===== src/rtl/uart_rx_fifo.sv =====
// uart_rx_fifo
//   UART receiver with configurable data width and parity, followed by a
//   first-word-fall-through RX FIFO. Framing, parity and overrun errors are
//   reported as single-cycle pulses.
//
// Parameters
//   SYS_CLK_FREQ / BAUD_RATE  clock-to-bit ratio (CLKS_PER_BIT, >= 4)
//   DATA_BITS                 data bits per character, 5..9
//   PARITY                    0 none, 1 odd, 2 even
//   FIFO_DEPTH                FIFO entries, power of 2, >= 2
//   TIMEOUT_BITS              idle bit-times before rx_timeout
//
// Ports
//   comm_clk    in   clock
//   rst_n       in   asynchronous active-low reset
//   rx_serial   in   asynchronous serial line, idle high
//   rx_data     out  FIFO head (0 while empty)
//   rx_valid    out  FIFO non-empty
//   rx_ready    in   pop head when rx_valid & rx_ready
//   fifo_count  out  occupancy, 0..FIFO_DEPTH
//   frame_err   out  pulse: stop bit sampled low
//   parity_err  out  pulse: parity mismatch with good stop bit
//   overrun     out  pulse: good character dropped because FIFO full
//   rx_timeout  out  pulse: idle timeout with data pending
//
// Build option
//   UART_RX_TIMEOUT_EN  enables the idle-timeout counter; otherwise rx_timeout is 0.

module uart_rx_fifo #(
    parameter int SYS_CLK_FREQ = 16,
    parameter int BAUD_RATE    = 1,
    parameter int DATA_BITS    = 8,
    parameter int PARITY       = 0,
    parameter int FIFO_DEPTH   = 16,
    parameter int TIMEOUT_BITS = 20
) (
    input  logic                          comm_clk,
    input  logic                          rst_n,
    input  logic                          rx_serial,
    output logic [DATA_BITS-1:0]          rx_data,
    output logic                          rx_valid,
    input  logic                          rx_ready,
    output logic [$clog2(FIFO_DEPTH):0]   fifo_count,
    output logic                          frame_err,
    output logic                          parity_err,
    output logic                          overrun,
    output logic                          rx_timeout
);

    localparam int CLKS_PER_BIT = SYS_CLK_FREQ / BAUD_RATE;
    localparam int HALF_BIT     = CLKS_PER_BIT / 2;
    localparam int CW           = $clog2(CLKS_PER_BIT);
    localparam int BW           = $clog2(DATA_BITS);
    localparam int AW           = $clog2(FIFO_DEPTH);

    localparam bit PARAMS_OK = (CLKS_PER_BIT >= 4) && (DATA_BITS >= 5) && (DATA_BITS <= 9) &&
                               (PARITY >= 0) && (PARITY <= 2) && (FIFO_DEPTH >= 2) &&
                               ((FIFO_DEPTH & (FIFO_DEPTH - 1)) == 0) && (TIMEOUT_BITS >= 1);

    if (!PARAMS_OK) begin : g_param_check
        $error("uart_rx_fifo: illegal parameter combination");
    end

    typedef enum logic [2:0] {
        S_IDLE,
        S_START,
        S_DATA,
        S_PARITY,
        S_STOP,
        S_WAIT_HI
    } state_t;

    // ------------------------------------------------------------------
    // Receiver
    // ------------------------------------------------------------------
    logic                 sync1;
    logic                 rxs;
    state_t               state, state_next;
    logic [CW-1:0]        clk_cnt, clk_cnt_next;
    logic [BW-1:0]        bit_cnt, bit_cnt_next;
    logic [DATA_BITS-1:0] shreg, shreg_next;
    logic                 par_bit, par_bit_next;
    logic                 push_req, push_req_next;
    logic                 frame_err_next, parity_err_next;
    logic                 half_done, bit_done;
    logic                 ones_odd, par_bad;

    assign half_done = (clk_cnt == CW'(HALF_BIT - 1));
    assign bit_done  = (clk_cnt == CW'(CLKS_PER_BIT - 1));
    assign ones_odd  = (^shreg) ^ par_bit;
    assign par_bad   = (PARITY == 1) ? ~ones_odd :
                       (PARITY == 2) ?  ones_odd : 1'b0;

    always_ff @(posedge comm_clk or negedge rst_n) begin
        if (!rst_n) begin
            sync1      <= 1'b1;
            rxs        <= 1'b1;
            state      <= S_IDLE;
            clk_cnt    <= '0;
            bit_cnt    <= '0;
            shreg      <= '0;
            par_bit    <= 1'b0;
            push_req   <= 1'b0;
            frame_err  <= 1'b0;
            parity_err <= 1'b0;
        end else begin
            sync1      <= rx_serial;
            rxs        <= sync1;
            state      <= state_next;
            clk_cnt    <= clk_cnt_next;
            bit_cnt    <= bit_cnt_next;
            shreg      <= shreg_next;
            par_bit    <= par_bit_next;
            push_req   <= push_req_next;
            frame_err  <= frame_err_next;
            parity_err <= parity_err_next;
        end
    end

    always_comb begin
        state_next      = state;
        clk_cnt_next    = clk_cnt + 1'b1;
        bit_cnt_next    = bit_cnt;
        shreg_next      = shreg;
        par_bit_next    = par_bit;
        push_req_next   = 1'b0;
        frame_err_next  = 1'b0;
        parity_err_next = 1'b0;

        unique case (state)
            S_IDLE: begin
                clk_cnt_next = '0;
                bit_cnt_next = '0;
                if (!rxs) state_next = S_START;
            end
            S_START: begin
                if (half_done) begin
                    clk_cnt_next = '0;
                    state_next   = rxs ? S_IDLE : S_DATA;
                end
            end
            S_DATA: begin
                if (bit_done) begin
                    clk_cnt_next = '0;
                    shreg_next   = {rxs, shreg[DATA_BITS-1:1]};
                    if (bit_cnt == BW'(DATA_BITS - 1)) begin
                        state_next = (PARITY != 0) ? S_PARITY : S_STOP;
                    end else begin
                        bit_cnt_next = bit_cnt + 1'b1;
                    end
                end
            end
            S_PARITY: begin
                if (bit_done) begin
                    clk_cnt_next = '0;
                    par_bit_next = rxs;
                    state_next   = S_STOP;
                end
            end
            S_STOP: begin
                if (bit_done) begin
                    clk_cnt_next = '0;
                    if (rxs) begin
                        state_next = S_IDLE;
                        if (par_bad) parity_err_next = 1'b1;
                        else         push_req_next   = 1'b1;
                    end else begin
                        frame_err_next = 1'b1;
                        state_next     = S_WAIT_HI;
                    end
                end
            end
            S_WAIT_HI: begin
                clk_cnt_next = '0;
                if (rxs) state_next = S_IDLE;
            end
            default: state_next = S_IDLE;
        endcase
    end

    // ------------------------------------------------------------------
    // FIFO
    // shreg is written straight into the FIFO on the push cycle: the next
    // character cannot shift into it until at least a bit-time later.
    // ------------------------------------------------------------------
    logic [DATA_BITS-1:0] mem [FIFO_DEPTH];
    logic [AW-1:0]        wr_ptr, rd_ptr;
    logic                 full, do_pop, do_push;

    assign rx_valid = (fifo_count != '0);
    assign full     = (fifo_count == (AW+1)'(FIFO_DEPTH));
    assign do_pop   = rx_valid & rx_ready;
    assign do_push  = push_req & (~full | do_pop);
    assign rx_data  = rx_valid ? mem[rd_ptr] : '0;

    always_ff @(posedge comm_clk) begin
        if (do_push) mem[wr_ptr] <= shreg;
    end

    always_ff @(posedge comm_clk or negedge rst_n) begin
        if (!rst_n) begin
            wr_ptr     <= '0;
            rd_ptr     <= '0;
            fifo_count <= '0;
            overrun    <= 1'b0;
        end else begin
            overrun <= push_req & full & ~do_pop;
            if (do_push) wr_ptr <= wr_ptr + 1'b1;
            if (do_pop)  rd_ptr <= rd_ptr + 1'b1;
            unique case ({do_push, do_pop})
                2'b10:   fifo_count <= fifo_count + 1'b1;
                2'b01:   fifo_count <= fifo_count - 1'b1;
                default: fifo_count <= fifo_count;
            endcase
        end
    end

    // ------------------------------------------------------------------
    // Idle timeout
    // ------------------------------------------------------------------
`ifdef UART_RX_TIMEOUT_EN
    localparam int TO_LIMIT = TIMEOUT_BITS * CLKS_PER_BIT;
    localparam int TW       = $clog2(TO_LIMIT + 1);

    logic [TW-1:0] to_cnt;
    logic          to_clear, to_run;

    assign to_clear = ((state == S_IDLE) & ~rxs) | do_pop;
    assign to_run   = (state == S_IDLE) & rx_valid;

    // Counter saturates at the limit so the pulse fires only once per idle spell.
    always_ff @(posedge comm_clk or negedge rst_n) begin
        if (!rst_n) begin
            to_cnt     <= '0;
            rx_timeout <= 1'b0;
        end else begin
            rx_timeout <= 1'b0;
            if (to_clear) begin
                to_cnt <= '0;
            end else if (to_run && to_cnt != TW'(TO_LIMIT)) begin
                to_cnt <= to_cnt + 1'b1;
                if (to_cnt == TW'(TO_LIMIT - 1)) rx_timeout <= 1'b1;
            end
        end
    end
`else
    assign rx_timeout = 1'b0;
`endif

endmodule


===== config.mk =====
export PLATFORM = ihp-sg13g2
export DESIGN_NAME = uart_rx_fifo
export DESIGN_NICKNAME = d
export VERILOG_FILES = /design/src/rtl/uart_rx_fifo.sv
export SDC_FILE = /design/constraint.sdc
export NUM_CORES = 1
export LEC_CHECK = 0
export BUFFER_PORTS_ARGS = -buffer_cell sg13g2_buf_2
export CORE_ASPECT_RATIO = 0.7
export CORE_UTILIZATION = 48
export CTS_CLUSTER_DIAMETER = 50
export DETAILED_ROUTE_END_ITERATION = 8
export PLACE_DENSITY = 0.69
export SYNTH_ARGS = -nofsm -noshare
export SYNTH_HDL_FRONTEND = slang
export SYNTH_SLANG_ARGS = --single-unit

===== constraint.sdc =====
create_clock -name comm_clk -period 1.2 [get_ports comm_clk]
set_clock_uncertainty 0.15 [all_clocks]
set_input_delay 0.12 -clock comm_clk [delete_from_list [all_inputs] [get_ports comm_clk]]
set_output_delay 0.12 -clock comm_clk [all_outputs]
set_load 0.005 [all_outputs]

## After elaboration in Yosys (flattened, before gate mapping)

Memory sizes are Yosys's and may differ from the RTL's.
Index checks and enable logic that the tools add are counted.

- Word-level logic and storage cells: 80
- Output and inout bits: 18
- Bits of input ports: 4
- Memory bits (writable): 128
- Flip-flop bits (word level): 36
- Memories kept: 1

Memories:

| name | words | bits a word | rd ports | clocked after memory_dff | wr ports | line | text |
|---|---|---|---|---|---|---|---|
| mem | 16 | 8 | 1 | 0 | 1 | 186 | `logic [DATA_BITS-1:0] mem [FIFO_DEPTH];` |

- Equal/unequal tests: 19
- Bitwise logic cells: 7
- Multiplexer cells: 26
- Add/sub/neg operators: 6
- Reductions and logical operators: 9

Operator list:

| operator | number |
|---|---|
| $mux W3 | 10 |
| $pmux W3 S6 | 1 |
| $ne A2 B2 Y1 const B | 8 |
| $add A4 B1 Y4 const B | 3 |
| $pmux W4 S3 | 1 |
| $pmux W5 S2 | 1 |
| $eq A3 B3 Y1 const B | 3 |
| $mux W1 | 8 |
| $mux W4 | 2 |
| $mux W8 | 1 |
| $reduce_and A7 Y1 | 1 |
| $eq A3 B2 Y1 const B | 2 |
| $pmux W3 S2 | 1 |
| $add A5 B1 Y5 const B | 1 |
| $eq A5 B5 Y1 const B | 1 |
| $reduce_bool A5 Y1 | 1 |
| $sub A5 B1 Y5 const B | 1 |
| $and A1 B1 Y1 | 4 |
| $eq A4 B3 Y1 const B | 1 |
| $eq A4 B4 Y1 const B | 1 |
| $reduce_bool A2 Y1 | 2 |
| $add A3 B1 Y3 const B | 1 |
| $eq A3 B1 Y1 const B | 1 |
| $logic_not A3 Y1 | 1 |
| 9 further kinds | 10 |

## Logic depth before layout (Yosys ltp)

Gate-level depths: netlist of run 1.

- Word-level depth: 6
- Gate-level depth with buffers: 8
- Mapped depth without buffers: 4

## Worst setup path after synthesis of run 1

OpenSTA, ideal clock, no wires.

- Kind: reg-to-reg
- Start: register fifo_count[0]
- End: memory mem[13][1]
- Period minus slack after synthesis: 1.214 ns
- Required time: 0.931 ns
- Buffers on the path: 4
- Slack: -0.014 ns
- Library setup time: 0.119 ns
- Data arrival time: 0.945 ns
- Stages on the path, launching flop included: 9
- Path through: dfrbpq_1 buf_8 nor4_2 buf_8 and2_2 buf_8 nor3_2 buf_8 mux2_1

- Cells in the longest elaborated chain, start to end: 6
- Elaborated cells on any way between the ends: 8
- Classes of those cells: eq/ne (1); mux (2); bitwise (4); reduce/logical (1)

Ends and longest elaborated chain:

| what | line | text |
|---|---|---|
| start, declared | 43 | `output logic [$clog2(FIFO_DEPTH):0] fifo_count,` |
| start signal, assigned | 211 | `2'b10: fifo_count <= fifo_count + 1'b1;` |
| start signal, assigned | 212 | `2'b01: fifo_count <= fifo_count - 1'b1;` |
| start signal, assigned | 213 | `default: fifo_count <= fifo_count;` |
| $reduce_bool A5 Y1 / $eq A5 B5 Y1 (equally long branches) | 190, 191 |  |
| $and A1 B1 Y1 / $not A1 Y1 (equally long branches) | 192, 193 |  |
| $or A1 B1 Y1 * | 193 | `assign do_push = push_req & (~full \| do_pop);` |
| $and A1 B1 Y1 * | 193 |  |
| $mux W1 * | 197 | `if (do_push) mem[wr_ptr] <= shreg;` |
| $mux W1 (not written as such) * | 197 |  |
| end, declared | 186 |  |

Every way passes the cells marked *; elsewhere a longest branch is shown, timed or not.

## Worst setup path in the final report of run 1

- Start: register rd_ptr[1]
- End: output rx_data[6]

- Cells in the longest elaborated chain, start to end: 2

Ends and longest elaborated chain:

| what | line | text |
|---|---|---|
| start, declared | 187 | `logic [AW-1:0] wr_ptr, rd_ptr;` |
| start signal, assigned | 209 | `if (do_pop) rd_ptr <= rd_ptr + 1'b1;` |
| $mem_v2 Z16 W8 | - |  |
| $mux W8 | 194 | `assign rx_data = rx_valid ? mem[rd_ptr] : '0;` |
| end, declared | 40 | `output logic [DATA_BITS-1:0] rx_data,` |

Every way passes these cells.

==> results.cfg, run 1 <==
[outcome]
status = complete, but fails checks
violations = max-fanout violations, negative setup slack

[global_routing]
grt_usage_pct = 7.88
grt_pass1_vias = 5195
antenna_found_initial = 0
grt-ovfl-total = 0
grt_max_degree = 17
grt_pass1_wl_mm = 37.5

[synth]
synth_seq_cells = 164
synth_cells = 566
yosys_most_used_dff = dfrbpq_1
syn_area_sq_um = 14200
yosysSeqAreaShare_pct = 56.7
ys_warn_count = 1
synth_cell_types = 35
avgSynthCellArea_sq_um = 25.0

[cts]
clock_path_buffers = 3
insertion_delay_ns = 0.38
cts_root_buf = buf_8
tritoncts = done
htree_levels = 5
clkTransAtPathRegs_ns = 0.02
cts_buffers = 49
clkSinkCount = 164

[drt]
routed_wl_mm = 24.6
dr.pass1.iters = 4
final_antenna_net_count = 0
via_per_inst = 5.89
wl_metal4_um = 311
wl_metal2_mm = 12.7
initialDrtViolationCount = 179
drcViolationCount = 0
wl_per_cell_um = 30.5
metal3_length_mm = 11.6
via_count = 4748

[setup_path]
slowest_stage = mux4_1
path_buf_inv = 3
critical_path.max_stage_delay_ns = 0.22
crit_family = multiplexers
critPathLaunch = rd_ptr[1]
worstPathCellList = buf_8 -> buf_16 -> mux4_1 -> mux2_1 -> o21ai_1 -> a21oi_1 -> buf_2
critPathArrivalTime_ns = 1.40
regToRegStartpoint = fifo_count[0]
end_kind = primary output
required_ns = 0.93
worstSetupStartpointType = flop
critPathMaxFanout = 7
criticalPathCategory = flop to primary output

[final_layout]
final_cell_area_sq_um = 17600
final_common_cell = dfrbpq_1
layout_common_cells = dfrbpq_1, mux2_1, tiehi, buf_8, buf_1
nNetsFinal = 808
area_growth_pct = 23.9
stdcell_count = 806
num-fill-cells = 1295
utilization_pct = 61.2
antenna_cells = 0
drive_above_1_share_pct = 17.9

[timing]
finalSetupViolations = 148
tightest_slew_ns = 0.259
finalMaxSlewViolations = 0
drv_fanout = 1
post-route-period-util_pct = 139
fmax_mhz = 597
min_period_ns = 1.67
fin_ws_ns = -0.474
relSlewSlack_pct = 89.7
rsz0062_at_grt = yes
hold_violations = 0

[placed_design]
place_congestion = 0.461
placed_area_sq_um = 15700
dpl.cell_count = 742
hpwl_mm = 17.9
port_buffers = 19

[pwr]
vdd.ir_drop.worst_mv = 15.1
leakage_nw = 841
powerDensity_nw_per_um2 = 973
finalPower_mw = 17.1

[min_path]
worstHoldStart = sync1
hold_path_class = flop to flop

[job]
maxCapViolations = 0

[floorplanning]
rows = 37
fp.dieW_um = 240
start_util_pct = 49.4
nWellTaps = 0
core-area_sq_um = 28700
die_h_um = 179
die_area_sq_um = 42900
pin_count = 22
-- report_power, final --
part	switching, mW	internal [mW]
logic	1.31	2.14
registers	0.122	7.73
clock network	1.80	3.96
total	3.23	13.8
-- sequential cells by signal (all words and copies together) (netlist names), 3 cells and up --
| register | cells |
|---|---|
| mem | 128 |
| shreg | 8 |
| state | 3 |
| fifo_count | 5 |
| clk_cnt | 4 |
| wr_ptr | 4 |
| bit_cnt | 3 |
| rd_ptr | 4 |
-- cell usage after synthesis (5+ instances only) --
library cell | count | area, sq um
dfrbpq_1 | 164 | 8030
mux2_1 | 145 | 2630
mux4_1 | 32 | 1220
buf_1 | 25 | 181
o21ai_1 | 25 | 227
nand2_1 | 23 | 167
buf_4 | 17 | 247
a21oi_1 | 15 | 136
nor2_1 | 15 | 109
nand2b_1 | 14 | 127
inv_1 | 11 | 59.9
xnor2_1 | 10 | 145
buf_8 | 9 | 212
nor2b_1 | 9 | 81.6
buf_2 | 8 | 72.6
a21oi_2 | 5 | 72.6
a22oi_1 | 5 | 54.2
nand3_1 | 5 | 45.4
-- per-stage QoR --
stage                     TNS, ns  hold slack, ns  setup slack (ns)
final                      -15.95          0.0437            -0.474
after global routing       -23.10          0.0475            -0.588
after CTS                  -19.55          0.0447            -0.502
after detailed placement    -1.72          0.0377            -0.156
after global placement      -1.49          0.0371            -0.129
after floorplan           -0.0238          0.0208          -0.00297
-- metal layers --
metal | vias up | share of wire, % | global-route usage, %
Metal1 | 2532 | - | -
Metal2 | 2155 | 52 | 18.6
Metal3 | 61 | 47 | 13.3
Metal4 | 0 | 1.3 | 0.189
Metal5 | - | 0 | 0
-- final timing paths --
| kind | slack (ns) | endpoint | depth (start not counted) |
|---|---|---|---|
| min | 0.04 | rxs | 0 |
| max reg2reg | -0.13 | mem[15][3] | 7 |
| max in group asynchronous | 0.39 | shreg[3] | 4 |
| min reg2reg | 0.04 | rxs | 0 |
| max | -0.47 | rx_data[6] | 7 |
| min in group asynchronous | 0.16 | fifo_count[2] | 2 |
-- cell families after synthesis --
family	Yosys count	share of synthesized area [%]
buffers and inverters	70	5.46
AND/OR/NAND/NOR	90	5.73
flip-flops	164	56.7
multiplexers	177	27.2
AO/OA/AOI/OAI	50	3.46
other	2	0.102
XOR/XNOR	13	1.33
-- final cells by class --
cell class,instances,area (sq um),share of cell area (%)
clock inverter,4,21.8,0.124
sequential,164,8040,45.8
inverter,11,59.9,0.341
timing repair buffer,118,1590,9.03
tie,130,943,5.38
multi-input combinational,330,5390,30.7
clock buffer,49,1500,8.57
-- timing repair --
item	in CTS	in global routing
resized for setup	23	17
endpoints found under the hold margin	12	0
setup buffers	7	4
hold buffers	3	0
pin swaps	9	6
endpoints found under the setup margin	76	154
Power figures use the tool's default switching activity.
==> run 2: changes to the inputs <==
- ABC_AREA: unset -> 1
==> run 2 against run 1 <==
Compared with the run above:
- the run still ends with max-fanout violations, negative setup slack unresolved
- sequential power up 1%
- largest cell class unchanged
- utilization grew 6.0 points
- first-iteration DRC count increased by 120%
- synthesized cell count is 51% higher
- critical endpoint unchanged
- final cell count is 51% higher
==> results.cfg, run 2 <==
[timing]
drv_fanout = 1
post-route-period-util_pct = 142
finalSetupViolations = 143
fin_hold_ws_ns = 0.0413
hold_violations = 0
finalMaxSlewViolations = 0
tightest_slew_ns = 0.274
min_period_ns = 1.71
rsz0062_at_grt = yes
fmax_mhz = 586
fin_ws_ns = -0.507
relSlewSlack_pct = 89.1

[final_layout]
largest_register_ffs = 128
final_common_cell = dfrbpq_1
largestRegisters = mem: 128 flops, shreg: 8 flops, fifo_count: 5 flops
drive_above_1_share_pct = 23.7
nNetsFinal = 1218
stdcell_count = 1217
largest_register = mem
area_growth_pct = 36.8
antenna_cells = 0
layout_common_cells = dfrbpq_1, o21ai_1, nand2_1, tiehi, buf_1

[global_routing]
antenna_found_initial = 0
grt_pass1_vias = 6967
grt_usage_pct = 9.43
grt-ovfl-total = 0
grt_pass1_wl_mm = 46.0
grt_max_degree = 17

[cts]
tritoncts = done
clock_path_buffers = 3
htree_levels = 5
clkTransAtPathRegs_ns = 0.03
cts_buffers = 49
insertion_delay_ns = 0.37
cts_root_buf = buf_8
clkSinkCount = 164

[min_path]
hold_path_class = flop to flop

[pwr]
vdd.ir_drop.worst_mv = 13.6
switching_share_pct = 23.9
finalPower_mw = 18.2
p_clk_share_pct = 31.8
p_comb_share_pct = 24.3
p_int_mw = 13.8
seqPwrFrac_pct = 43.9
powerDensity_nw_per_um2 = 949
leakage_nw = 721
p_sw_mw = 4.34

[synth]
synth_cells = 854
synth_largest_area_cell = dfrbpq_1
synth_top_area_share_pct = 57.4
synthTopCellsByArea = dfrbpq_1, o21ai_1, nand2_1
synth_cell_types = 28
yosys_most_used_dff = dfrbpq_1
synth_common_cells = nand2_1, dfrbpq_1, o21ai_1
synth_seq_cells = 164
ys_warn_count = 1
avgSynthCellArea_sq_um = 16.4
yosysSeqAreaShare_pct = 57.4
syn_area_sq_um = 14000
yosysMostFrequentCell = nand2_1

[drt]
wl_per_cell_um = 24.7
metal3_length_mm = 13.7
via_count = 6744
dr.pass1.iters = 4
routed_wl_mm = 30.1
drcViolationCount = 0
wl_metal2_mm = 15.5
initialDrtViolationCount = 399
via_per_inst = 5.54
final_antenna_net_count = 0
wl_metal4_um = 854

[floorplanning]
die_area_sq_um = 42500
rows = 37
nWellTaps = 0
fp.dieW_um = 239
core-area_sq_um = 28500
start_util_pct = 49.2
die_h_um = 178
pin_count = 22

[setup_path]
end_kind = primary output
criticalPathCategory = flop to primary output
worstSetupStartpointType = flop
required_ns = 0.93
critPathArrivalTime_ns = 1.44
critPathMaxFanout = 7

[placed_design]
hpwl_mm = 21.4
dpl.cell_count = 1121
place_congestion = 0.458
port_buffers = 19

[outcome]
violations = max-fanout violations, negative setup slack
status = complete, but fails checks

[job]
maxCapViolations = 0
==> run 2: changes by cell type in the layout (fill, tap and decap cells not counted), sizes merged, moves of 8 or more <==
cell and delta:
nor2b -8, nand3 +84, o21ai +123, nand2 +170, buf +115, a22oi +8
mux2 -145, mux4 -32, nand2b +53, a21oi +19, inv +29
==> run 2: metal layers <==
metal | vias up | track usage, %
Metal4 | 2 | 0.350
Metal3 | 134 | 15.9
Metal5 | - | 0
Metal1 | 3577 | -
Metal2 | 3031 | 22.2
==> run 2: cell type report <==
| class | instances | area (sq um) |
|---|---|---|
| repair buffers | 232 | 2900 |
| flip-flops and latches | 164 | 8050 |
| tie cells | 130 | 943 |
| clock buffers | 50 | 1510 |
| clock inverters | 4 | 21.8 |
| inverters | 40 | 247 |
| multi-input cells | 597 | 5470 |
| fillers | 1368 | 9320 |
==> run 2: timing repair <==
item                       in CTS  in global routing
pin swaps                      25                 35
hold buffers                    3                  0
hold endpoints to repair       10                  0
setup buffers                  24                 25
resized for setup              66                 93
setup endpoints to repair     121                160
gates cloned                    0                  0
==> run 2: power groups by stage <==
stage,combinational (mW),sequential [mW],clock [mW]
after floorplan,1.91,7.97,0
after global placement,3.70,7.97,0
after detailed placement,3.76,7.97,0
after CTS,4.05,7.94,5.82
after global routing,4.87,7.99,6.08
final,4.42,7.97,5.79
==> run 2: kinds of logic (layout without fill, tap and decap cells) <==
group	after synthesis	in the layout	synth area share, %
and+or+nand+nor	386	386	23.1
buffers and inverters	91	326	5.09
xor gates and xnor gates	10	10	1.04
AOI/OAI and AO/OA	201	201	13.3
DFF	164	164	57.4
other	2	130	0.104
==> run 2: final timing paths <==
kind	from	endpoint	slack [ns]	depth (start not counted)
max reg2reg	fifo_count[2]	mem[9][1]	-0.23	12
max in group asynchronous	rst_n	rd_ptr[3]	0.41	3
min	sync1	rxs	0.04	0
max	rd_ptr[1]	rx_data[6]	-0.51	9
min reg2reg	sync1	rxs	0.04	0
min in group asynchronous	rst_n	rd_ptr[1]	0.34	3
==> run 2: critical path, cell delays in order (launching register included) <==
cell and delay [ns]:
dfrbpq_2 0.22, inv_4 0.05, nor2_2 0.08, buf_8 0.10, buf_1 0.08, a22oi_1 0.07, nand3_1 0.06, nand3_1 0.19
a21oi_1 0.13, buf_2 0.10
==> run 2: stage by stage <==
stage	worst slack [ns]	utilization, %	setup TNS [ns]	cell area (sq um)
3_5_place_dp	-0.171	57.8	-5.22	16400
3_3_place_gp	-0.121	57.8	-3.21	16400
4_1_cts	-0.487	65.1	-21.12	18500
2_1_floorplan	-0.0797	-	-3.47	14900
6_report	-0.507	67.3	-22.17	19100
5_1_grt	-0.590	67.3	-38.09	19100
==> run 3: changes to the inputs <==
- CORE_MARGIN: unset -> 22
==> run 3 against run 2 <==
Compared with the run above:
- the flow still finishes with violations (max-fanout violations, negative setup slack)
- flip-flop and latch count is the same
- via count grew 2.7%
- final cell count shrank 0.16%
- sequential share of layout area shrank 0.54 points
- first-iteration DRC count shrank 2.3%
- register-to-register slack gained 0.02 ns
- sequential power is essentially flat
- count of clock-buffer cells in the layout is the same
- wire length grew 2.5%
- die area grew 9.0%
- critical path type unchanged
- critical endpoint is now rx_data[1]
==> results.cfg, run 3 (synthesized netlist as in run 2, its figures left out) <==
[job]
maxCapViolations = 0

[min_path]
worstHoldStart = sync1
min_to = rxs
hold_path_class = flop to flop
hold_depth = 0

[setup_path]
slowest_stage = dfrbpq_2
end_kind = primary output
regToRegStartpoint = fifo_count[2]
worstSetupStartpointType = flop
reg2reg_slack_ns = -0.21
criticalPathCategory = flop to primary output
critPathMaxFanout = 7
critical_path.max_stage_delay_ns = 0.21
r2r-end = fifo_count[4]
crit_family = buffers and inverters
worstPathCellList = buf_1 -> nand2_2 -> inv_2 -> buf_8 -> buf_2 -> a22oi_1 -> nand3_1 -> nand3_1 -> a21oi_1 -> buf_2
critPathArrivalTime_ns = 1.42
rr_worst_depth = 11
required_ns = 0.93
path_buf_inv = 5

[drt]
wl_per_cell_um = 25.4
via_per_inst = 5.70
initialDrtViolationCount = 390
final_antenna_net_count = 0
drcViolationCount = 0
dr.pass1.iters = 4
via_count = 6928
routed_wl_mm = 30.8

[final_layout]
area_growth_pct = 38.5
final_cell_area_sq_um = 19400
drive_above_1_share_pct = 24.9
largestRegisters = mem: 128 flops, shreg: 8 flops, fifo_count: 5 flops
antenna_cells = 0
largest_register = mem
largest_register_ffs = 128
final_common_cell = dfrbpq_1
layout_common_cells = dfrbpq_1, o21ai_1, tiehi, nand2_1, buf_1
nNetsFinal = 1216

[floorplanning]
fp.dieW_um = 248
start_util_pct = 49.1
nWellTaps = 0
die_area_sq_um = 46400
rows = 37
pin_count = 22
die_h_um = 187
core-area_sq_um = 28500

[timing]
drv_fanout = 1
fin_ws_ns = -0.486
rsz0062_at_grt = yes
relSlewSlack_pct = 89.0
post-route-period-util_pct = 141
fmax_mhz = 593
finalSetupViolations = 143
finalMaxSlewViolations = 0
min_period_ns = 1.69
hold_violations = 0
tightest_slew_ns = 0.277

[cts]
clock_path_buffers = 3
insertion_delay_ns = 0.38
htree_levels = 5
cts_root_buf = buf_8
clkTransAtPathRegs_ns = 0.03
tritoncts = done
cts_buffers = 49
clkSinkCount = 164

[global_routing]
grt-ovfl-total = 0
grt_pass1_vias = 6952
grt_pass1_wl_mm = 45.3
grt_max_degree = 17
grt_usage_pct = 8.61
antenna_found_initial = 0

[pwr]
finalPower_mw = 18.2
vdd.ir_drop.worst_mv = 23.2
leakage_nw = 719
powerDensity_nw_per_um2 = 940

[outcome]
status = complete, but fails checks
violations = max-fanout violations, negative setup slack

[placed_design]
place_congestion = 0.479
placed_area_sq_um = 16400
port_buffers = 19
hpwl_mm = 21.7
==> run 3: timing repair <==
item	4_1_cts	5_1_grt
resized for setup	63	113
endpoints found under the hold margin	9	0
pin swaps	27	52
hold buffers	4	0
setup buffers	23	27
setup endpoints to repair	147	162
==> run 3: final cells by class <==
cell class | instances | area [sq um]
Clock inverter | 4 | 21.8
Timing Repair Buffer | 230 | 3110
Tie cell | 130 | 943
Fill cell | 1351 | 9140
Sequential cell | 164 | 8050
Inverter | 40 | 238
Multi-Input combinational cell | 597 | 5520
Clock buffer | 50 | 1510
==> run 3: stage by stage <==
| step | utilization, % | worst slack (ns) | std cells | hold slack, ns | setup TNS (ns) |
|---|---|---|---|---|---|
| global placement | 57.3 | -0.178 | 1117 | 0.0371 | -3.74 |
| global route | 68.0 | -0.604 | 1215 | 0.0345 | -34.30 |
| floorplan | - | -0.0797 | 982 | 0.0208 | -3.47 |
| detailed placement | 57.3 | -0.187 | 1117 | 0.0379 | -5.75 |
| CTS | 64.7 | -0.498 | 1197 | 0.0465 | -23.11 |
| finish | 68.0 | -0.486 | 1215 | 0.0440 | -21.56 |
==> run 3: how the worst max path moves through the flow <==
stage / from / endpoint / slack (ns) / depth (start not counted)
3_5_place_dp: rd_ptr[0] / rx_data[7] / -0.19 / 9
5_1_grt: rd_ptr[0] / rx_data[7] / -0.60 / 10
4_1_cts: rd_ptr[0] / rx_data[7] / -0.50 / 9
2_1_floorplan: fifo_count[2] / mem[7][7] / -0.08 / 10
3_3_place_gp: rd_ptr[0] / rx_data[3] / -0.18 / 9
6_report: rd_ptr[0] / rx_data[1] / -0.49 / 10
==> run 3: metal layers <==
layer	up-vias	global-route usage (%)	wire (um)
Metal5	-	0	5
Metal4	2	0.321	1200
Metal3	185	14.4	13700
Metal2	3160	20.5	15900
Metal1	3581	-	-
==> run 3: power breakdown <==
part / internal, mW / total (mW) / switching [mW]
clock network: 3.97 / 5.79 / 1.82
registers: 7.82 / 7.96 / 0.140
logic: 2.12 / 4.48 / 2.37
==> run 3: worst reg2reg max path, stage delays in order (launching register included) <==
cell and delay, ns:
dfrbpq_2 0.18, nor2_2 0.08, nand3_1 0.11, buf_1 0.09, buf_2 0.09, nand3_1 0.09
buf_1 0.09, nand3_1 0.10, inv_1 0.05, nand4_1 0.11, nand2_1 0.06, xnor2_1 0.08
